The PDK used here is IHP SG13G2 with a modified .lib file: the timing, capacitance and power values were changed, while the .lef, .gds and wire RC files are unchanged. All results below are for the modified .lib, and differ from what the original PDK gives.

### config.mk
export PLATFORM = ihp-sg13g2
export DESIGN_NAME = axi4lite_csr_mst_flat
export DESIGN_NICKNAME = d
export VERILOG_FILES = /design/src/rtl/axi4lite_csr_mst_pkg.sv /design/src/rtl/ofs_fim_axi_lite_if.sv /design/src/rtl/axi4lite_csr_mst_tmo.sv /design/src/rtl/axi4lite_csr_mst.sv /design/src/flat_wrapper.sv
export SDC_FILE = /design/constraint.sdc
export NUM_CORES = 1
export LEC_CHECK = 0
export ABC_AREA = 1
export BUFFER_PORTS_ARGS = -buffer_cell sg13g2_buf_2
export CORE_MARGIN = 24
export CORE_UTILIZATION = 52
export CTS_CLUSTER_SIZE = 7
export DETAILED_ROUTE_END_ITERATION = 16
export LIB_FILES = /design/modified/sg13g2_stdcell_typ_1p20V_25C.lib
export PLACE_DENSITY = 0.86
export SYNTH_ARGS = -nofsm -noshare
export SYNTH_HDL_FRONTEND = slang
export SYNTH_SLANG_ARGS = --single-unit
### constraint.sdc
create_clock -name clk -period 5.95 [get_ports clk]
set_input_delay 1.19 -clock clk [delete_from_list [all_inputs] [get_ports clk]]
set_output_delay 1.19 -clock clk [all_outputs]
set_load 0.01 [all_outputs]
### src/rtl/axi4lite_csr_mst_pkg.sv
// Shared types and constants for the CSR-to-AXI4-lite master.
package axi4lite_csr_mst_pkg;

  typedef enum logic [2:0] {
    IDLE,
    WR_REQ,
    WR_RSP,
    RD_REQ,
    RD_RSP,
    RSP
  } t_csr_mst_state;

  localparam logic [1:0] RESP_OKAY   = 2'b00;
  localparam logic [1:0] RESP_SLVERR = 2'b10;

  function automatic bit data_w_ok(input int w);
    return (w == 32) || (w == 64);
  endfunction

endpackage

### src/rtl/ofs_fim_axi_lite_if.sv
// AXI4-lite signal bundle with master/slave views.
interface ofs_fim_axi_lite_if #(
  parameter int ADDR_W = 20,
  parameter int DATA_W = 64
);
  logic                awvalid, awready;
  logic [ADDR_W-1:0]   awaddr;
  logic [2:0]          awprot;
  logic                wvalid, wready;
  logic [DATA_W-1:0]   wdata;
  logic [DATA_W/8-1:0] wstrb;
  logic                bvalid, bready;
  logic [1:0]          bresp;
  logic                arvalid, arready;
  logic [ADDR_W-1:0]   araddr;
  logic [2:0]          arprot;
  logic                rvalid, rready;
  logic [DATA_W-1:0]   rdata;
  logic [1:0]          rresp;

  modport master (
    output awvalid, awaddr, awprot, wvalid, wdata, wstrb, bready,
           arvalid, araddr, arprot, rready,
    input  awready, wready, bvalid, bresp, arready, rvalid, rdata, rresp
  );

  modport slave (
    input  awvalid, awaddr, awprot, wvalid, wdata, wstrb, bready,
           arvalid, araddr, arprot, rready,
    output awready, wready, bvalid, bresp, arready, rvalid, rdata, rresp
  );
endinterface

### src/rtl/axi4lite_csr_mst_tmo.sv
// Outstanding-transaction watchdog; used only when AXI4LITE_CSR_MST_TIMEOUT_EN is defined.
module axi4lite_csr_mst_tmo #(
  parameter int TIMEOUT_CYCLES = 1024
) (
  input  logic clk,
  input  logic rst,
  input  logic clr_i,
  input  logic en_i,
  output logic expire_o
);
  localparam int CNT_W = $clog2(TIMEOUT_CYCLES);
  localparam logic [CNT_W-1:0] LAST = CNT_W'(TIMEOUT_CYCLES - 1);

  logic [CNT_W-1:0] cnt_q, cnt_d;

  always_comb begin
    cnt_d = cnt_q;
    if (clr_i)                     cnt_d = '0;
    else if (en_i && cnt_q != LAST) cnt_d = cnt_q + 1'b1;
  end

  always_ff @(posedge clk or posedge rst) begin
    if (rst) cnt_q <= '0;
    else     cnt_q <= cnt_d;
  end

  assign expire_o = en_i && (cnt_q == LAST);

endmodule

### src/rtl/axi4lite_csr_mst.sv
// Single-outstanding CSR request/response to AXI4-lite master bridge.
// Optional watchdog and idle B/R sinking under AXI4LITE_CSR_MST_TIMEOUT_EN.
module axi4lite_csr_mst
  import axi4lite_csr_mst_pkg::*;
#(
  parameter int ADDR_W         = 20,
  parameter int DATA_W         = 64,
  parameter int TIMEOUT_CYCLES = 1024
) (
  input  logic                clk,
  input  logic                rst,
  input  logic                csr_req_valid,
  output logic                csr_req_ready,
  input  logic                csr_req_write,
  input  logic [ADDR_W-1:0]   csr_req_addr,
  input  logic [DATA_W-1:0]   csr_req_wdata,
  input  logic [DATA_W/8-1:0] csr_req_wstrb,
  output logic                csr_rsp_valid,
  output logic [DATA_W-1:0]   csr_rsp_rdata,
  output logic                csr_rsp_err,
  output logic                csr_rsp_timeout,
  ofs_fim_axi_lite_if.master  m_axil
);

  if (!data_w_ok(DATA_W) || TIMEOUT_CYCLES < 2) begin : g_bad_cfg
    $error("axi4lite_csr_mst: DATA_W must be 32 or 64 and TIMEOUT_CYCLES >= 2");
  end

  t_csr_mst_state      state_q, state_d;
  logic                req_ready_q, req_ready_d, rsp_valid_q, rsp_valid_d;
  logic [DATA_W-1:0]   rdata_q, rdata_d, wdata_q, wdata_d;
  logic                err_q, err_d, tmo_q, tmo_d;
  logic                awvalid_q, awvalid_d, wvalid_q, wvalid_d, arvalid_q, arvalid_d;
  logic                bready_q, bready_d, rready_q, rready_d;
  logic [ADDR_W-1:0]   addr_q, addr_d;
  logic [DATA_W/8-1:0] wstrb_q, wstrb_d;
  logic                tmo_expire;

`ifdef AXI4LITE_CSR_MST_TIMEOUT_EN
  localparam bit TMO_EN = 1'b1;
  axi4lite_csr_mst_tmo #(.TIMEOUT_CYCLES(TIMEOUT_CYCLES)) u_tmo (
    .clk      (clk),
    .rst      (rst),
    .clr_i    (state_q == IDLE),
    .en_i     (state_q != IDLE && state_q != RSP),
    .expire_o (tmo_expire)
  );
`else
  localparam bit TMO_EN = 1'b0;
  assign tmo_expire = 1'b0;
`endif

  always_comb begin
    state_d     = state_q;
    req_ready_d = 1'b0;
    rsp_valid_d = 1'b0;
    rdata_d     = rdata_q;
    err_d       = err_q;
    tmo_d       = tmo_q;
    awvalid_d   = awvalid_q;
    wvalid_d    = wvalid_q;
    arvalid_d   = arvalid_q;
    bready_d    = bready_q;
    rready_d    = rready_q;
    addr_d      = addr_q;
    wdata_d     = wdata_q;
    wstrb_d     = wstrb_q;
    unique case (state_q)
      IDLE: begin
        req_ready_d = 1'b1;
        bready_d    = TMO_EN;
        rready_d    = TMO_EN;
        if (csr_req_valid && req_ready_q) begin
          req_ready_d = 1'b0;
          addr_d      = csr_req_addr;
          wdata_d     = csr_req_wdata;
          wstrb_d     = csr_req_wstrb;
          rready_d    = 1'b0;
          bready_d    = csr_req_write;
          if (csr_req_write) begin
            state_d   = WR_REQ;
            awvalid_d = 1'b1;
            wvalid_d  = 1'b1;
          end else begin
            state_d   = RD_REQ;
            arvalid_d = 1'b1;
          end
        end
      end
      WR_REQ: begin
        // A dropped valid doubles as that channel's done flag.
        if (m_axil.awready) awvalid_d = 1'b0;
        if (m_axil.wready)  wvalid_d  = 1'b0;
        if (!awvalid_d && !wvalid_d) begin
          if (m_axil.bvalid && bready_q) begin
            state_d     = RSP;
            bready_d    = 1'b0;
            rsp_valid_d = 1'b1;
            err_d       = (m_axil.bresp != RESP_OKAY);
            tmo_d       = 1'b0;
            rdata_d     = '0;
          end else begin
            state_d = WR_RSP;
          end
        end
      end
      WR_RSP: begin
        if (m_axil.bvalid && bready_q) begin
          state_d     = RSP;
          bready_d    = 1'b0;
          rsp_valid_d = 1'b1;
          err_d       = (m_axil.bresp != RESP_OKAY);
          tmo_d       = 1'b0;
          rdata_d     = '0;
        end
      end
      RD_REQ: begin
        if (m_axil.arready) begin
          state_d   = RD_RSP;
          arvalid_d = 1'b0;
          rready_d  = 1'b1;
        end
      end
      RD_RSP: begin
        if (m_axil.rvalid && rready_q) begin
          state_d     = RSP;
          rready_d    = 1'b0;
          rsp_valid_d = 1'b1;
          err_d       = (m_axil.rresp != RESP_OKAY);
          tmo_d       = 1'b0;
          rdata_d     = m_axil.rdata;
        end
      end
      RSP: begin
        state_d     = IDLE;
        req_ready_d = 1'b1;
        bready_d    = TMO_EN;
        rready_d    = TMO_EN;
      end
      default: state_d = IDLE;
    endcase
    // A real completion in the expiry cycle takes precedence over the forced one.
    if (tmo_expire && state_d != RSP) begin
      state_d     = RSP;
      awvalid_d   = 1'b0;
      wvalid_d    = 1'b0;
      arvalid_d   = 1'b0;
      bready_d    = 1'b0;
      rready_d    = 1'b0;
      rsp_valid_d = 1'b1;
      err_d       = 1'b1;
      tmo_d       = 1'b1;
      rdata_d     = '0;
    end
  end

  always_ff @(posedge clk or posedge rst) begin
    if (rst) begin
      state_q     <= IDLE;
      req_ready_q <= 1'b1;
      rsp_valid_q <= 1'b0;
      rdata_q     <= '0;
      err_q       <= 1'b0;
      tmo_q       <= 1'b0;
      awvalid_q   <= 1'b0;
      wvalid_q    <= 1'b0;
      arvalid_q   <= 1'b0;
      bready_q    <= 1'b0;
      rready_q    <= 1'b0;
      addr_q      <= '0;
      wdata_q     <= '0;
      wstrb_q     <= '0;
    end else begin
      state_q     <= state_d;
      req_ready_q <= req_ready_d;
      rsp_valid_q <= rsp_valid_d;
      rdata_q     <= rdata_d;
      err_q       <= err_d;
      tmo_q       <= tmo_d;
      awvalid_q   <= awvalid_d;
      wvalid_q    <= wvalid_d;
      arvalid_q   <= arvalid_d;
      bready_q    <= bready_d;
      rready_q    <= rready_d;
      addr_q      <= addr_d;
      wdata_q     <= wdata_d;
      wstrb_q     <= wstrb_d;
    end
  end

  assign csr_req_ready   = req_ready_q;
  assign csr_rsp_valid   = rsp_valid_q;
  assign csr_rsp_rdata   = rdata_q;
  assign csr_rsp_err     = err_q;
  assign csr_rsp_timeout = tmo_q;

  assign m_axil.awvalid = awvalid_q;
  assign m_axil.awaddr  = addr_q;
  assign m_axil.awprot  = 3'b000;
  assign m_axil.wvalid  = wvalid_q;
  assign m_axil.wdata   = wdata_q;
  assign m_axil.wstrb   = wstrb_q;
  assign m_axil.bready  = bready_q;
  assign m_axil.arvalid = arvalid_q;
  assign m_axil.araddr  = addr_q;
  assign m_axil.arprot  = 3'b000;
  assign m_axil.rready  = rready_q;

endmodule

### src/flat_wrapper.sv
// flat-port wrapper written by rule: the top's interface ports become plain ports
module axi4lite_csr_mst_flat import axi4lite_csr_mst_pkg::*;
#(
  parameter int ADDR_W         = 20,
  parameter int DATA_W         = 64,
  parameter int TIMEOUT_CYCLES = 1024
)
  (clk, rst, csr_req_valid, csr_req_ready, csr_req_write, csr_req_addr, csr_req_wdata, csr_req_wstrb, csr_rsp_valid, csr_rsp_rdata, csr_rsp_err, csr_rsp_timeout, m_axil_awvalid, m_axil_awaddr, m_axil_awprot, m_axil_wvalid, m_axil_wdata, m_axil_wstrb, m_axil_bready, m_axil_arvalid, m_axil_araddr, m_axil_arprot, m_axil_rready, m_axil_awready, m_axil_wready, m_axil_bvalid, m_axil_bresp, m_axil_arready, m_axil_rvalid, m_axil_rdata, m_axil_rresp);
  ofs_fim_axi_lite_if #(.ADDR_W(ADDR_W), .DATA_W(DATA_W)) m_axil_i ();
  input  logic clk;
  input  logic rst;
  input  logic csr_req_valid;
  output logic csr_req_ready;
  input  logic csr_req_write;
  input  logic [ADDR_W-1:0] csr_req_addr;
  input  logic [DATA_W-1:0] csr_req_wdata;
  input  logic [DATA_W/8-1:0] csr_req_wstrb;
  output logic csr_rsp_valid;
  output logic [DATA_W-1:0] csr_rsp_rdata;
  output logic csr_rsp_err;
  output logic csr_rsp_timeout;
  output wire logic [$bits(m_axil_i.awvalid)-1:0] m_axil_awvalid;
  output wire logic [$bits(m_axil_i.awaddr)-1:0] m_axil_awaddr;
  output wire logic [$bits(m_axil_i.awprot)-1:0] m_axil_awprot;
  output wire logic [$bits(m_axil_i.wvalid)-1:0] m_axil_wvalid;
  output wire logic [$bits(m_axil_i.wdata)-1:0] m_axil_wdata;
  output wire logic [$bits(m_axil_i.wstrb)-1:0] m_axil_wstrb;
  output wire logic [$bits(m_axil_i.bready)-1:0] m_axil_bready;
  output wire logic [$bits(m_axil_i.arvalid)-1:0] m_axil_arvalid;
  output wire logic [$bits(m_axil_i.araddr)-1:0] m_axil_araddr;
  output wire logic [$bits(m_axil_i.arprot)-1:0] m_axil_arprot;
  output wire logic [$bits(m_axil_i.rready)-1:0] m_axil_rready;
  input wire logic [$bits(m_axil_i.awready)-1:0] m_axil_awready;
  input wire logic [$bits(m_axil_i.wready)-1:0] m_axil_wready;
  input wire logic [$bits(m_axil_i.bvalid)-1:0] m_axil_bvalid;
  input wire logic [$bits(m_axil_i.bresp)-1:0] m_axil_bresp;
  input wire logic [$bits(m_axil_i.arready)-1:0] m_axil_arready;
  input wire logic [$bits(m_axil_i.rvalid)-1:0] m_axil_rvalid;
  input wire logic [$bits(m_axil_i.rdata)-1:0] m_axil_rdata;
  input wire logic [$bits(m_axil_i.rresp)-1:0] m_axil_rresp;
  assign m_axil_awvalid = m_axil_i.awvalid;
  assign m_axil_awaddr = m_axil_i.awaddr;
  assign m_axil_awprot = m_axil_i.awprot;
  assign m_axil_wvalid = m_axil_i.wvalid;
  assign m_axil_wdata = m_axil_i.wdata;
  assign m_axil_wstrb = m_axil_i.wstrb;
  assign m_axil_bready = m_axil_i.bready;
  assign m_axil_arvalid = m_axil_i.arvalid;
  assign m_axil_araddr = m_axil_i.araddr;
  assign m_axil_arprot = m_axil_i.arprot;
  assign m_axil_rready = m_axil_i.rready;
  assign m_axil_i.awready = m_axil_awready;
  assign m_axil_i.wready = m_axil_wready;
  assign m_axil_i.bvalid = m_axil_bvalid;
  assign m_axil_i.bresp = m_axil_bresp;
  assign m_axil_i.arready = m_axil_arready;
  assign m_axil_i.rvalid = m_axil_rvalid;
  assign m_axil_i.rdata = m_axil_rdata;
  assign m_axil_i.rresp = m_axil_rresp;
  axi4lite_csr_mst #(.ADDR_W(ADDR_W), .DATA_W(DATA_W), .TIMEOUT_CYCLES(TIMEOUT_CYCLES)) u_core (.clk(clk), .rst(rst), .csr_req_valid(csr_req_valid), .csr_req_ready(csr_req_ready), .csr_req_write(csr_req_write), .csr_req_addr(csr_req_addr), .csr_req_wdata(csr_req_wdata), .csr_req_wstrb(csr_req_wstrb), .csr_rsp_valid(csr_rsp_valid), .csr_rsp_rdata(csr_rsp_rdata), .csr_rsp_err(csr_rsp_err), .csr_rsp_timeout(csr_rsp_timeout), .m_axil(m_axil_i));
endmodule
### ihp-sg13g2_excerpts/config.mk
# Excerpt of ihp-sg13g2/config.mk
# A value set with ?= is a default, which the design's own settings replace.
export DONT_USE_CELLS += \
sg13g2_lgcp_1 \
sg13g2_sighold \
sg13g2_slgcp_1 \
sg13g2_dfrbp_2
export IO_PLACER_V ?= Metal2
export IO_PLACER_H ?= Metal3
export CORE_MARGIN ?= 17.5
export PLACE_DENSITY ?= 0.65
export MIN_ROUTING_LAYER    ?= Metal2
export MAX_ROUTING_LAYER    ?= Metal5
### ihp-sg13g2_excerpts/tech.lef
# Excerpt of ihp-sg13g2/lef/sg13g2_tech.lef
LAYER Metal1
  TYPE ROUTING ;
  DIRECTION HORIZONTAL ;
  PITCH 0.42 ;
  WIDTH 0.16 ;
END Metal1
LAYER Metal2
  TYPE ROUTING ;
  DIRECTION VERTICAL ;
  PITCH 0.48 ;
  WIDTH 0.20 ;
END Metal2
LAYER Metal3
  TYPE ROUTING ;
  DIRECTION HORIZONTAL ;
  PITCH 0.42 ;
  WIDTH 0.20 ;
END Metal3
LAYER Metal4
  TYPE ROUTING ;
  DIRECTION VERTICAL ;
  PITCH 0.48 ;
  WIDTH 0.20 ;
END Metal4
LAYER Metal5
  TYPE ROUTING ;
  DIRECTION HORIZONTAL ;
  PITCH 0.42 ;
  WIDTH 0.20 ;
END Metal5
# Excerpt of ihp-sg13g2/lef/sg13g2_stdcell.lef
SITE CoreSite
  CLASS CORE ;
  SIZE 0.48 BY 3.78 ;
END CoreSite
### ihp-sg13g2_excerpts/setRC.tcl
# Excerpt of ihp-sg13g2/setRC.tcl
# kohm/um and pF/um, for estimates until the routed wires are extracted.
set_layer_rc -layer Metal2 -resistance 2.53519E-03 -capacitance 1.69121E-04
set_layer_rc -layer Metal3 -resistance 1.54329E-03 -capacitance 1.82832E-04
set_layer_rc -layer Metal4 -resistance 6.31424E-04 -capacitance 1.66454E-04
set_layer_rc -layer Metal5 -resistance 6.84051E-04 -capacitance 8.57431E-05
set_wire_rc -signal -resistance 2.07259E-03 -capacitance 1.73072E-04
set_wire_rc -clock -resistance 2.48603E-03 -capacitance 1.44812E-04
### ihp-sg13g2_excerpts/modified/cells.lib
/* modified .lib: these are not the original PDK's values */
/* Excerpt of the modified library that the flow read. It holds, for a selection of cell families,
   the type with the most total area after synthesis (run 1). It also covers part of the worst setup
   path after synthesis (run 1). Some of that path's arcs have their delay table, with only the
   index points near the path's slews and loads. Where several tables fit an arc's edges, the
   slowest sets its delay; tables that set no delay on this path are left out. The other tables are
   samples, cut to their first index points. Other cells, attributes and tables are omitted. */
/* /design/modified/sg13g2_stdcell_typ_1p20V_25C.lib (modified) */
library (sg13g2_stdcell_typ_1p20V_25C) {
  delay_model : table_lookup;
  capacitive_load_unit (1,pf);
  leakage_power_unit : "1pW";
  time_unit : "1ns";
  voltage_unit : "1V";
  input_threshold_pct_fall : 50;
  input_threshold_pct_rise : 50;
  nom_voltage : 1.2;
  output_threshold_pct_fall : 50;
  output_threshold_pct_rise : 50;
  slew_lower_threshold_pct_fall : 20;
  slew_lower_threshold_pct_rise : 20;
  slew_upper_threshold_pct_fall : 80;
  slew_upper_threshold_pct_rise : 80;
  power_lut_template (POWER_7x7ds1) {
    variable_1 : input_transition_time;
    variable_2 : total_output_net_capacitance;
  }
  lu_table_template (TIMING_DELAY_7x7ds1) {
    variable_1 : input_net_transition;
    variable_2 : total_output_net_capacitance;
  }
  power_lut_template (passive_POWER_7x1ds1) {
    variable_1 : input_transition_time;
  }
  cell (sg13g2_a21oi_1) {
    area : 9.072;
    cell_leakage_power : 81.2787;
    pin (Y) {
      direction : "output";
      function : "!((A1*A2)+B1)";
      timing () {
        related_pin : "B1";
        timing_sense : negative_unate;
        timing_type : combinational;
        when : "(A1 * !A2)";
        cell_rise (TIMING_DELAY_7x7ds1) {
          index_1 ("0.0186, 0.0966");
          index_2 ("0.001, 0.0234, 0.039");
          values ( \
            "0.0451368, 0.18144, 0.273829", \
            "0.0729037, 0.217381, 0.310024" \
          );
        }
      }
    }
    pin (A1) {
      direction : "input";
      capacitance : 0.00316462;
    }
    pin (A2) {
      direction : "input";
      capacitance : 0.00320196;
    }
    pin (B1) {
      direction : "input";
      capacitance : 0.0030222;
    }
  }
  cell (sg13g2_buf_16) {
    area : 45.36;
    pin (X) {
      direction : "output";
      function : "A";
      timing () {
        related_pin : "A";
        timing_sense : positive_unate;
        timing_type : combinational;
        cell_rise (TIMING_DELAY_7x7ds1) {
          index_1 ("0.0186, 0.0966");
          index_2 ("0.001, 0.3744, 0.624");
          values ( \
            "0.0458951, 0.106552, 0.142682", \
            "0.0767602, 0.138396, 0.17445" \
          );
        }
      }
    }
    pin (A) {
      direction : "input";
      capacitance : 0.0206304;
    }
  }
  cell (sg13g2_buf_8) {
    area : 23.5872;
    cell_leakage_power : 512.591;
    pin (X) {
      direction : "output";
      function : "A";
    }
    pin (A) {
      direction : "input";
      capacitance : 0.0103646;
    }
  }
  cell (sg13g2_dfrbpq_1) {
    area : 48.9888;
    cell_leakage_power : 622.83;
    pin (Q) {
      direction : "output";
      function : "IQ";
      timing () {
        related_pin : "CLK";
        timing_sense : non_unate;
        timing_type : rising_edge;
        cell_rise (TIMING_DELAY_7x7ds1) {
          index_1 ("0.0186, 0.0966, 0.174");
          index_2 ("0.001, 0.0234");
          values ( \
            "0.143807, 0.203832", \
            "0.178372, 0.238926", \
            "0.201988, 0.26243" \
          );
        }
      }
    }
    pin (CLK) {
      direction : "input";
      capacitance : 0.00235423;
      internal_power () {
        rise_power (passive_POWER_7x1ds1) {
          index_1 ("0.0186, 0.0966");
          values ( \
            "0.0119305, 0.0115133" \
          );
        }
      }
    }
    pin (D) {
      direction : "input";
      capacitance : 0.00120668;
    }
    pin (RESET_B) {
      direction : "input";
      capacitance : 0.00432366;
    }
    ff (IQ,IQN) {
      clear : "RESET_B'";
      clocked_on : "CLK";
      next_state : "D";
    }
  }
  cell (sg13g2_inv_1) {
    area : 5.4432;
    cell_leakage_power : 41.5821;
    pin (Y) {
      direction : "output";
      function : "!(A)";
      timing () {
        related_pin : "A";
        timing_sense : negative_unate;
        timing_type : combinational;
        cell_rise (TIMING_DELAY_7x7ds1) {
          index_1 ("0.0186, 0.0966");
          index_2 ("0.001, 0.0234, 0.039");
          values ( \
            "0.0255002, 0.105272, 0.15889", \
            "0.0493934, 0.15795, 0.213704" \
          );
        }
      }
    }
    pin (A) {
      direction : "input";
      capacitance : 0.00298215;
    }
  }
  cell (sg13g2_mux2_1) {
    area : 18.144;
    cell_leakage_power : 275.9;
    pin (X) {
      direction : "output";
      function : "(!S*A0)+(S*A1)";
      timing () {
        related_pin : "A0";
        timing_sense : positive_unate;
        timing_type : combinational;
        cell_rise (TIMING_DELAY_7x7ds1) {
          index_1 ("0.0186, 0.0966, 0.174");
          index_2 ("0.001, 0.0234, 0.039");
          values ( \
            "0.0723191, 0.136964, 0.177597", \
            "0.104828, 0.169777, 0.210499", \
            "0.12695, 0.192716, 0.233569" \
          );
        }
      }
      internal_power () {
        related_pin : "S";
        rise_power (POWER_7x7ds1) {
          index_1 ("0.0186, 0.0966, 0.174");
          index_2 ("0.001, 0.0234");
          values ( \
            "0.00771525, 0.00803876", \
            "0.00763762, 0.00794472", \
            "0.0076111, 0.00785802" \
          );
        }
      }
    }
    pin (A0) {
      direction : "input";
      capacitance : 0.00330885;
    }
    pin (A1) {
      direction : "input";
      capacitance : 0.00343269;
    }
    pin (S) {
      direction : "input";
      capacitance : 0.00600987;
    }
  }
  cell (sg13g2_nand2_1) {
    area : 7.2576;
    cell_leakage_power : 97.4947;
    pin (Y) {
      direction : "output";
      function : "!(A*B)";
    }
    pin (A) {
      direction : "input";
      capacitance : 0.0023376;
    }
    pin (B) {
      direction : "input";
      capacitance : 0.00241228;
    }
  }
  cell (sg13g2_nand2_2) {
    area : 10.8864;
    pin (Y) {
      direction : "output";
      function : "!(A*B)";
      timing () {
        related_pin : "B";
        timing_sense : negative_unate;
        timing_type : combinational;
        cell_rise (TIMING_DELAY_7x7ds1) {
          index_1 ("0.0186, 0.0966");
          index_2 ("0.001, 0.0468");
          values ( \
            "0.0302736, 0.111099", \
            "0.0599904, 0.16421" \
          );
        }
      }
    }
    pin (A) {
      direction : "input";
      capacitance : 0.00452921;
    }
    pin (B) {
      direction : "input";
      capacitance : 0.00462764;
    }
  }
  cell (sg13g2_nor2_1) {
    area : 7.2576;
    cell_leakage_power : 71.3142;
    pin (Y) {
      direction : "output";
      function : "!(A+B)";
      timing () {
        related_pin : "B";
        timing_sense : negative_unate;
        timing_type : combinational;
        cell_fall (TIMING_DELAY_7x7ds1) {
          index_1 ("0.0186, 0.0966");
          index_2 ("0.001, 0.0234");
          values ( \
            "0.0201836, 0.0678414", \
            "0.0397408, 0.110199" \
          );
        }
      }
      internal_power () {
        related_pin : "B";
        rise_power (POWER_7x7ds1) {
          index_1 ("0.0186, 0.0966");
          index_2 ("0.001, 0.0234");
          values ( \
            "0.00150292, 0.00178403", \
            "0.00144679, 0.0016136" \
          );
        }
      }
    }
    pin (A) {
      direction : "input";
      capacitance : 0.00364882;
    }
    pin (B) {
      direction : "input";
      capacitance : 0.00350287;
    }
  }
  cell (sg13g2_nor2_2) {
    area : 10.8864;
    pin (Y) {
      direction : "output";
      function : "!(A+B)";
      timing () {
        related_pin : "A";
        timing_sense : negative_unate;
        timing_type : combinational;
        cell_rise (TIMING_DELAY_7x7ds1) {
          index_1 ("0.0186, 0.0966, 0.174, 0.3294");
          index_2 ("0.001, 0.0234");
          values ( \
            "0.036243, 0.0977068", \
            "0.0577099, 0.125946", \
            "0.0686232, 0.147872", \
            "0.08155, 0.182604" \
          );
        }
      }
    }
    pin (A) {
      direction : "input";
      capacitance : 0.00696398;
    }
    pin (B) {
      direction : "input";
      capacitance : 0.00672518;
    }
  }
  cell (sg13g2_o21ai_1) {
    area : 9.072;
    cell_leakage_power : 182.362;
    pin (Y) {
      direction : "output";
      function : "!((A1+A2)*B1)";
      timing () {
        related_pin : "A1";
        timing_sense : negative_unate;
        timing_type : combinational;
        cell_rise (TIMING_DELAY_7x7ds1) {
          index_1 ("0.0186, 0.0966");
          index_2 ("0.001, 0.0234, 0.039");
          values ( \
            "0.0715204, 0.239281, 0.354153", \
            "0.102023, 0.273954, 0.389129" \
          );
        }
      }
    }
    pin (A1) {
      direction : "input";
      capacitance : 0.00279839;
    }
    pin (A2) {
      direction : "input";
      capacitance : 0.0027727;
    }
    pin (B1) {
      direction : "input";
      capacitance : 0.00266399;
    }
  }
  cell (sg13g2_tielo) {
    area : 7.2576;
    cell_leakage_power : 64.2113;
    pin (L_LO) {
      direction : "output";
      function : "0";
    }
  }
}
(results with the modified .lib)
; Use of the excerpt's cells after synthesis (run 1)
[synth_cell_usage]
columns = cell, count, area_um2
row1 = dfrbpq_1, 167, 8181.1
row2 = mux2_1, 92, 1669.2
row3 = nor2_1, 90, 653.2
row4 = a21oi_1, 71, 644.1
row5 = nand2_1, 67, 486.3
row6 = buf_8, 19, 448.2
row7 = nand2_2, 13, 141.5
row8 = inv_1, 13, 70.8
row9 = o21ai_1, 6, 54.4
row10 = buf_16, 1, 45.4
row11 = nor2_2, 3, 32.7
row12 = tielo, 1, 7.3
row13 = types not in the excerpt (10), 55, 479.0
row14 = total, 598, 12913.0

; Worst setup path after synthesis (run 1), arc by arc
; No wires, ideal clock.
[synth_launch]
kind = input -> register
port_arrival_ns = 1.1900
[synth_path_arcs]
columns = cell, pins, edge_in_out, in_slew_ns, load_pF, cell_delay_ns, out_arrival_ns
row1 = nand2_1, A -> Y, rise -> fall, 0.0000, 0.0136, 0.0925, 1.2825
row2 = nor2_2, A -> Y, fall -> rise, 0.1118, 0.0095, 0.0867, 1.3692
row3 = nand2_1, A -> Y, rise -> fall, 0.0634, 0.0044, 0.0729, 1.4421
row4 = nand2_2, B -> Y, fall -> rise, 0.0561, 0.0105, 0.0637, 1.5058
row5 = buf_8, A -> X, rise -> rise, 0.0510, 0.0396, 0.0712, 1.5770
row6 = buf_16, A -> X, rise -> rise, 0.0282, 0.0972, 0.0654, 1.6423
row7 = buf_8, A -> X, rise -> rise, 0.0314, 0.0359, 0.0621, 1.7044
row8 = nor2_1, B -> Y, rise -> fall, 0.0260, 0.0030, 0.0264, 1.7308
row9 = a21oi_1, B1 -> Y, fall -> rise, 0.0262, 0.0012, 0.0490, 1.7799
[synth_capture]
t_arrival_ns = 1.7799
t_required_ns = 5.8372
setup_slack_ns = 4.0574

(results with the modified .lib)
==> results of run 1 <==
==> worst max-delay path, delay by kind of cell <==
| kind | cells | cell delay (ns) |
|---|---|---|
| simple gates | 2 | 0.44 |
| buf+inv | 6 | 1.08 |
| mux | 1 | 0.19 |
==> placed cells by master, fill, tap and decap left out <==
master and count:
inv_1 13, nand2_1 67, nand2_2 13, nand3_1 1, buf_2 352, nor3_1 4, buf_8 33, nand2b_1 2
tielo 7, nor2b_1 5, nor2_2 3, buf_16 16, a22oi_1 1, a21oi_1 71, buf_1 81, o21ai_1 6
mux2_1 92, inv_2 1, nor2_1 90, dfrbpq_1 167, nor3_2 1
==> power groups by stage <==
| stage | registers (W) | logic (W) | clock network, W |
|---|---|---|---|
| 3_3_place_gp | 0.00269 | 0.00112 | 0 |
| 3_5_place_dp | 0.00270 | 0.00116 | 0 |
| 6_report | 0.00270 | 0.00114 | 0.00106 |
| 5_1_grt | 0.00274 | 0.00127 | 0.00112 |
| 4_1_cts | 0.00270 | 0.00116 | 0.00107 |
| 2_1_floorplan | 0.00277 | 0.000511 | 0 |
==> metal layers <==
layer / up-vias / track usage, %
Metal5: - / 0
Metal2: 2506 / 24.4
Metal4: 0 / 0
Metal3: 76 / 16.6
Metal1: 2938 / -
==> layout make-up <==
type | count | area share [%]
inverter | 14 | 0.448
tie | 7 | 0.292
timing repair buffer | 426 | 21.4
multi-input combinational | 356 | 21.9
sequential | 167 | 47.0
clock buffer | 56 | 8.93
==> through the flow <==
stage	total power, W	hold WS [ns]	instances	setup WS (ns)
floorplan	0.00328	0.271	604	1.62
global placement	0.00381	0.263	970	3.04
detailed placement	0.00385	0.263	970	2.92
CTS	0.00493	0.267	1026	3.26
global route	0.00513	0.292	1026	3.18
finish	0.00490	0.264	1026	3.27
==> cells by family (layout without fill, tap and decap cells) <==
kind of cell,after synthesis,count (layout),share of synthesized area [%]
flip-flops,167,167,63.4
multiplexers,92,92,12.9
AO/OA/AOI/OAI,78,78,5.49
buffers and inverters,74,496,7.03
AND/OR/NAND/NOR,186,186,11.1
other,1,7,0.0562
==> how the worst min path moves through the flow <==
stage | cells after the start | to | startpoint | slack, ns
2_1_floorplan | 2 | u_core.m_axil.arvalid | u_core.m_axil.arvalid | 0.27
3_3_place_gp | 2 | u_core.m_axil.arvalid | u_core.m_axil.arvalid | 0.26
3_5_place_dp | 2 | u_core.m_axil.arvalid | u_core.m_axil.arvalid | 0.26
4_1_cts | 2 | u_core.m_axil.arvalid | u_core.m_axil.arvalid | 0.27
5_1_grt | 2 | u_core.csr_rsp_rdata[38] | u_core.csr_rsp_rdata[38] | 0.29
6_report | 2 | u_core.m_axil.arvalid | u_core.m_axil.arvalid | 0.26
==> flip-flops by register name, indices dropped and copies added (netlist names), 3 cells and up <==
signal,flops
u_core.m_axil.wstrb,8
u_core.state_q,3
u_core.m_axil.araddr,20
u_core.csr_rsp_rdata,64
u_core.m_axil.wdata,64
==> metrics.txt, run 1 <==
status finished with violations; failing checks max-fanout violations; Clk network pwr share a little over a fifth; Synth Flop Type dfrbpq_1; R2R cell count 9; fin crit share a little under half; Leakage ~630 nW; Iteration-0 DRC Markers 243; Critical Path End u_core.m_axil.wdata[14]; fin. max-slew vios 0; Max FO, Critical Path 8; Max VDD drop between 5 and 6 mV; CP peak stage delay between 0.3 and 0.4 ns; Util after Layout between 70% and 80%; net total in the final layout approximately 1.2k; via count roughly 5.5k; Detail Route Metal4 WL between 500 and 600 µm; Synth area leader dfrbpq_1; initial antenna violation count 0; Post-CTS Setup Inserts 0; Hold Crit Class reg2reg; Clk Latency, worst-skew pair about 0.31 ns; Initial Utilization between 50% and 60%; CP Class in2reg; Layout area overhead 34.8%; GP Congestion 0.641; first-pass GRT wire length 46.8 mm; fmax 373 MHz; R2R setup slack 3.89 ns; crit start category input port; CP endpoint kind register; crit path DAT slightly below 3 ns; part of the Yosys area used for sequential elements 63.4%; CTS Buf Count 49; Critical Path Source csr_req_valid; core area roughly 0.024 mm²; Mapped Cells roughly 600; Comb pwr share 23.4%; gr ovfl total 0; fin crit period between 2 and 3 ns; syn avg cell area around 22 µm²; Cell variety after synth 22; DR WL Metal3 15.2 mm; Synth area leaders dfrbpq_1 (63%), mux2_1 (13%), nor2_1 (5.1%); Placed Area between 0.015 and 0.02 mm²; Synth Cell Area 0.0129 mm²; sw power between 0.001 and 0.0015 W; synth cell count leaders dfrbpq_1 (167), mux2_1 (92), nor2_1 (90); # Taps 0; root buf cell buf_8; post-cts resize count 0; FF+latch area 0.00818 mm²; Hold Buf Count CTS 0; cell chain of the critical path buf_2 -> nand2_1 -> nor2_1 -> buf_1 -> buf_1 -> buf_1 -> buf_1 -> buf_1 -> mux2_1; most common cell in the netlist dfrbpq_1; post-route cell area between 0.015 and 0.02 mm²; IO buf count 352; Yosys reg bits ~170; die width a little over 200 µm; gr usage total between 10% and 20%; pin count of the biggest net entering global routing 17; CTS Sinks between 150 and 200; fill cell total of the finished layout 970; 1st-pass router iterations 4; max-fanout violation count 1; RSZ-0062 raised after global routing false; Max transition margin a little over four fifths; htree depth 5; PD cells between 200 and 300 mW/mm²; Metal2 WL approximately 17 mm; DRT Wirelength 32.6 mm; area of the multi-input gates 0.00382 mm²; DRC 0; Reg power frac 55.0%; worst endpoint required time between 6 and 7 ns; clk_skew about 0.0037 ns; die area around 0.042 mm²; Critical-path top delay cell nor2_1; Yosys warning total 1; Synth top area share a little under two thirds; final setup fails 0; I/O pins 360; Post-DP HPWL between 20 and 30 mm; CP dominant cell by count buf_1; n_diodes 0; FP Rows 41; vias in the first global route between 6k and 7k; Max Cap Viol 0; Slew @ Worst Pin around 0.38 ns; setup tns final 0 ns; switching share of power roughly a quarter; CTS Buffer Depth 3; DRT antenna net count 0; detail-routed net length per standard cell ~32 µm; via density per instance 5.38; Worst-path clk slew approximately 0.020 ns; CTS tree built; internal power 0.00367 W; worst r2r dst u_core.m_axil.wdata[14]; share of post-route cells with drive strength above 1 approximately two fifths; worst r2r src u_core.state_q[1]; uppermost layer routed Metal4; final hold violation count 0; Die Y 206 µm
Note: power is estimated with default switching activity, not from simulation.
==> inputs of run 2 (changes only) <==
- CORE_UTILIZATION: 52 -> 43
- PLACE_DENSITY: 0.86 -> 0.75
- clock period: 5.95 -> 2.2 ns (I/O delays scaled with it)
(results with the modified .lib)
==> run 2 against run 1 <==
Against the previous run: the run still ends with max-fanout violations unresolved; power grew to 2.7 times the previous value; register-to-register slack got worse by 3.1 ns; routed wire length rose by 1.2%; hold slack improved by 0.0099 ns; critical path type is now reg2reg; largest cell class unchanged.
==> metrics.txt, run 2 (synthesis results as in run 1) <==
status finished with violations; failing checks max-fanout violations; clk_skew 0.0231 ns (+0.0194 ns); post-cts resize count 0 (unchanged); Metal2 WL 14.7 mm (-13%); Min Hold Slack 0.273 ns (+0.00988 ns); CTS Buffer Depth 3 (unchanged); fin crit share between 60% and 70%; n_diodes 0 (unchanged); setup tns final 0 ns (unchanged); worst endpoint required time 2.39 ns (-3.77 ns); RSZ-0062 raised after global routing false; internal power 0.00993 W (+170%); PD cells 760 mW/mm² (+170%); GP Congestion 0.619 (-3.3%); final setup fails 0 (unchanged); fin crit period about 1.4 ns; via count 5470 (-0.91%); Detail Route Metal4 WL 233 µm (-54%); R2R setup slack 0.76 ns (-3.13 ns); final worst slack 0.760 ns (-2.51 ns); Leakage 953 nW (+52%); Max FO, Critical Path 8 (unchanged); Reg power frac 54.8% (-0.2 points); vias in the first global route 6149 (+2.2%); DR WL Metal3 18.1 mm (+19%); Comb pwr share 23.6% (+0.2 points); DP Worst Slack 0.623 ns (-2.29 ns); first-pass GRT wire length 47.0 mm (+0.40%); total power 0.0133 W (+170%); detail-routed net length per standard cell 32.1 µm (+0.92%); fmax between 600 and 700 MHz; gr ovfl total 0 (unchanged); share of post-route cells with drive strength above 1 42.1% (+1.2 points); Layout area overhead 35.5%; Critical Path End u_core.csr_rsp_err; final hold violation count 0 (unchanged); die area 0.0490 mm² (+16%); via density per instance 5.32 (-1.2%); DRC 0 (unchanged); Clk Latency, worst-skew pair 0.33 ns (+0.02 ns); Post-DP HPWL 27.4 mm (+2.3%); net total in the final layout 1193 (+0.25%); Worst-path clk slew 0.02 ns (about the same); I/O pins 360 (unchanged); pin count of the biggest net entering global routing 17 (unchanged); IO buf count 352 (unchanged); Die Y 221 µm (+7.6%); fin. max-slew vios 0 (unchanged); Iteration-0 DRC Markers 187 (-23%); Post-CTS Setup Inserts 0 (unchanged); CTS Sinks 167 (unchanged); DRT antenna net count 0 (unchanged); Max VDD drop 7.06 mV (+32%); core area 0.0295 mm² (+21%); CTS tree built; CTS Buf Count 49 (unchanged); worst r2r dst u_core.csr_rsp_err; Critical Path Source u_core.state_q[2]; R2R cell count 10 (+1); max-fanout violation count 1 (unchanged); root buf cell buf_8; # Taps 0 (unchanged); Clk network pwr share 21.6% (about the same); FP Rows 45 (+9.8%); Initial Utilization 43.8% (-9.1 points); Max Cap Viol 0 (unchanged); htree depth 5 (unchanged); 1st-pass router iterations 4 (unchanged); DRT Wirelength 33.0 mm (+1.2%); worst r2r src u_core.state_q[2]; Slew @ Worst Pin 0.431 ns (+0.0526 ns); Max transition margin 82.8% (-2.1 points); crit start category register; most frequent cells in the layout buf_2 (362), dfrbpq_1 (167), mux2_1 (92), nor2_1 (90); Hold Buf Count CTS 0 (unchanged); die width 221 µm (+7.6%); initial antenna violation count 0 (unchanged); CP endpoint kind register; switching share of power 25.3% (+0.077 points); sw power 0.00336 W (+170%); Hold Crit Class reg2reg; CP Class reg2reg; crit path DAT 1.63 ns (-1.26 ns); gr usage total 8.72% (-1.3 points); commonest non-fill, non-tap cell in the layout buf_2
run 2: cell types whose count changed in the layout (fill, tap and decap cells not counted):
cell / delta
buf_8: +2
inv_1: -1
inv_2: +1
buf_4: +1
buf_1: -10
buf_2: +10
run 2: routing by layer:
layer   up-vias  GRT usage, %  share of wire, %
Metal5        -             0                 0
Metal4        0             0              0.71
Metal3       37          16.9                55
Metal1     2937             -                 -
Metal2     2496          17.9                44
run 2: final cells by class:
cell class                 count  area (µm²)
clock buffer                  56        1550
multi-input combinational    356        3820
sequential                   167        8180
inverter                      14        79.8
timing repair buffer         429        3810
tie                            7        50.8
fill                        1485       12000
run 2: worst min path at each step:
stage	slack, ns	end	from	depth (start not counted)
2_1_floorplan	0.27	u_core.m_axil.arvalid	u_core.m_axil.arvalid	2
3_3_place_gp	0.26	u_core.m_axil.arvalid	u_core.m_axil.arvalid	2
3_5_place_dp	0.27	u_core.m_axil.arvalid	u_core.m_axil.arvalid	2
4_1_cts	0.25	u_core.m_axil.wdata[7]	csr_req_wdata[7]	2
5_1_grt	0.21	u_core.m_axil.wdata[47]	csr_req_wdata[47]	2
6_report	0.27	u_core.m_axil.arvalid	u_core.m_axil.arvalid	2
run 2: power groups by stage:
stage	clock (W)	sequential (W)	combinational (W)
floorplan	0	0.00746	0.00138
detailed placement	0	0.00728	0.00315
finish	0.00287	0.00728	0.00313
CTS	0.00291	0.00729	0.00315
global route	0.00306	0.00741	0.00345
global placement	0	0.00728	0.00308
run 2: metrics by stage:
step           utilization (%)  instance area, µm²  cells
2_1_floorplan                -               13000    604
3_3_place_gp              54.1               15900    973
3_5_place_dp              54.1               15900    973
4_1_cts                   59.4               17500   1029
5_1_grt                   59.4               17500   1029
6_report                  59.4               17500   1029
run 2: worst max-delay path: stages (launching register included):
cell	delay [ns]
dfrbpq_1	0.23
inv_2	0.07
nor3_2	0.18
buf_1	0.16
buf_1	0.16
buf_1	0.15
buf_1	0.12
o21ai_1	0.06
o21ai_1	0.06
nand2_1	0.09
o21ai_1	0.04
==> inputs of run 3 (changes only) <==
- clock period: 2.2 -> 1.3 ns (I/O delays scaled with it)
(results with the modified .lib)
==> run 3 against run 2 <==
Against the previous run: the flow still finishes with violations (max-fanout violations); sequential share of layout area down 0.72 points; power grew 70%; via count up 2.3%; non-clock buffer count is 22 higher; first-iteration DRC count increased by 35%; highest routed layer unchanged.
==> metrics.txt, run 3 (synthesis results as in run 1) <==
Util after Layout 60.3% (+0.92 points); I/O pins 360 (unchanged); Die Y 221 µm (unchanged); status finished with violations; CTS Buffer Depth 3 (unchanged); clk_skew 0.00458 ns (-0.0186 ns); crit start category register; Max VDD drop 16.5 mV (+130%); Max Cap Viol 0 (unchanged); via count 5598 (+2.3%); htree depth 5 (unchanged); Max FO, Critical Path 8 (unchanged); root buf cell buf_8; DRT Wirelength 32.9 mm (-0.55%); CP dominant cell by count buf_2; crit path DAT 1.39 ns (-0.24 ns); PD cells 1270 mW/mm² (+67%); Max transition margin 91.8% (+9.0 points); final hold violation count 0 (unchanged); via density per instance 5.33 (+0.20%); worst endpoint required time 1.50 ns (-0.89 ns); first-pass GRT wire length 46.8 mm (-0.43%); final worst slack 0.113 ns (-0.647 ns); Min Hold Slack 0.117 ns (-0.156 ns); vias in the first global route 6175 (+0.42%); Critical-path top delay cell dfrbpq_1; CTS tree built; Worst-path clk slew 0.02 ns (about the same); 1st-pass router iterations 4 (unchanged); CTS Sinks 167 (unchanged); CP Buf/Inv Count 4 (-1); cell chain of the critical path inv_1 -> nand2_2 -> nor2_1 -> buf_8 -> buf_2 -> buf_2 -> mux2_1; Leakage 935 nW (-1.9%); DR WL Metal3 17.5 mm (-3.3%); uppermost layer routed Metal4; Clk Latency, worst-skew pair 0.31 ns (-0.02 ns); fmax 842 MHz (+21%); most frequent cells in the layout buf_2 (371), dfrbpq_1 (167), mux2_1 (92), nor2_1 (90), buf_1 (78); die area 0.0490 mm² (unchanged); core area 0.0295 mm² (unchanged); Hold Crit Class in2reg; Layout area overhead 37.6%; Iteration-0 DRC Markers 252 (+35%); CP Class reg2reg; detail-routed net length per standard cell 31.3 µm (-2.6%); DP Worst Slack -0.0188 ns (-0.642 ns); n_diodes 0 (unchanged); fin crit period 1.19 ns (-0.253 ns); fin crit share 91.3% (+26 points); placed cell count 994 (+2.2%); Initial Utilization 43.8% (unchanged); DRC 0 (unchanged); IO buf count 352 (unchanged); CP peak stage delay 0.22 ns (about the same); commonest non-fill, non-tap cell in the layout buf_2; final setup fails 0 (unchanged); fill cell total of the finished layout 1475 (-0.67%); setup tns final 0 ns (unchanged); gr usage total 8.64% (-0.078 points); pin count of the biggest net entering global routing 17 (unchanged); Metal2 WL 14.9 mm (+1.8%); CP endpoint kind register; GP Congestion 0.624 (+0.82%); # Taps 0 (unchanged); FP Rows 45 (unchanged); delay-heaviest family, CP buffers and inverters; die width 221 µm (unchanged); Post-DP HPWL 27.3 mm (-0.52%); DRT antenna net count 0 (unchanged); max-fanout violation count 1 (unchanged); share of post-route cells with drive strength above 1 42.7% (+0.64 points); final cell count without fillers 1051 (+2.1%); Detail Route Metal4 WL 381 µm (+64%); CTS Buf Count 49 (unchanged); fin. max-slew vios 0 (unchanged); Slew @ Worst Pin 0.206 ns (-0.225 ns); net total in the final layout 1215 (+1.8%); gr ovfl total 0 (unchanged); initial antenna violation count 0 (unchanged); failing checks max-fanout violations
-- run 3: changes by cell type in the layout (fill, tap and decap cells not counted) --
cell and change:
buf_4 +1, inv_2 -1, inv_4 +1, buf_1 +7, buf_8 +5, nand2_2 +1, buf_2 +9, nand2_1 -1
-- run 3: final cells by class --
cell class | count | area (µm²) | share of cell area [%]
sequential | 167 | 8180 | 46.0
timing repair buffer | 451 | 4080 | 22.9
multi-input combinational | 356 | 3820 | 21.5
clock buffer | 56 | 1550 | 8.75
inverter | 14 | 83.5 | 0.470
tie | 7 | 50.8 | 0.286
-- run 3: worst paths after layout --
check / start / endpoint / slack, ns / cells past startpoint
setup / recovery: u_core.state_q[1] / u_core.m_axil.wdata[23] / 0.11 / 7
hold / removal: csr_req_wdata[43] / u_core.m_axil.wdata[43] / 0.12 / 2
setup reg to reg: u_core.state_q[1] / u_core.m_axil.wdata[23] / 0.11 / 7
hold reg to reg: u_core.m_axil.arvalid / u_core.m_axil.arvalid / 0.28 / 2
min in group asynchronous: rst / u_core.csr_rsp_rdata[12] / 0.28 / 3
max in group asynchronous: rst / u_core.m_axil.wstrb[2] / 0.74 / 4
-- run 3: routing by layer --
layer | global-route usage [%] | vias to the layer above
Metal3 | 16.5 | 39
Metal1 | - | 2988
Metal4 | 0 | 0
Metal2 | 18.2 | 2571
Metal5 | 0 | -
-- run 3: where the power goes --
part | internal [W] | switching (W)
combinational | 0.00244 | 0.00300
sequential | 0.0113 | 0.00101
clock | 0.00315 | 0.00167
total | 0.0169 | 0.00568
-- run 3: repair_timing --
action                                  in CTS  in global routing
gates resized for setup                      0                  4
endpoints found under the setup margin       0                 52
setup buffers                                0                  1
hold buffers                                 0                  0
-- run 3: through the flow --
| stage | total power (W) | instance area, µm² |
|---|---|---|
| floorplan | 0.0149 | 13000 |
| global placement | 0.0176 | 16200 |
| CTS | 0.0227 | 17700 |
| detailed placement | 0.0178 | 16200 |
| global route | 0.0236 | 17800 |
| finish | 0.0226 | 17800 |
-- run 3: worst reg2reg max path: cells and delay by family, from the launching register on --
kind / cells / stage delay (ns)
mux: 1 / 0.17
buf+inv: 4 / 0.46
flops: 1 / 0.22
simple gates: 2 / 0.22
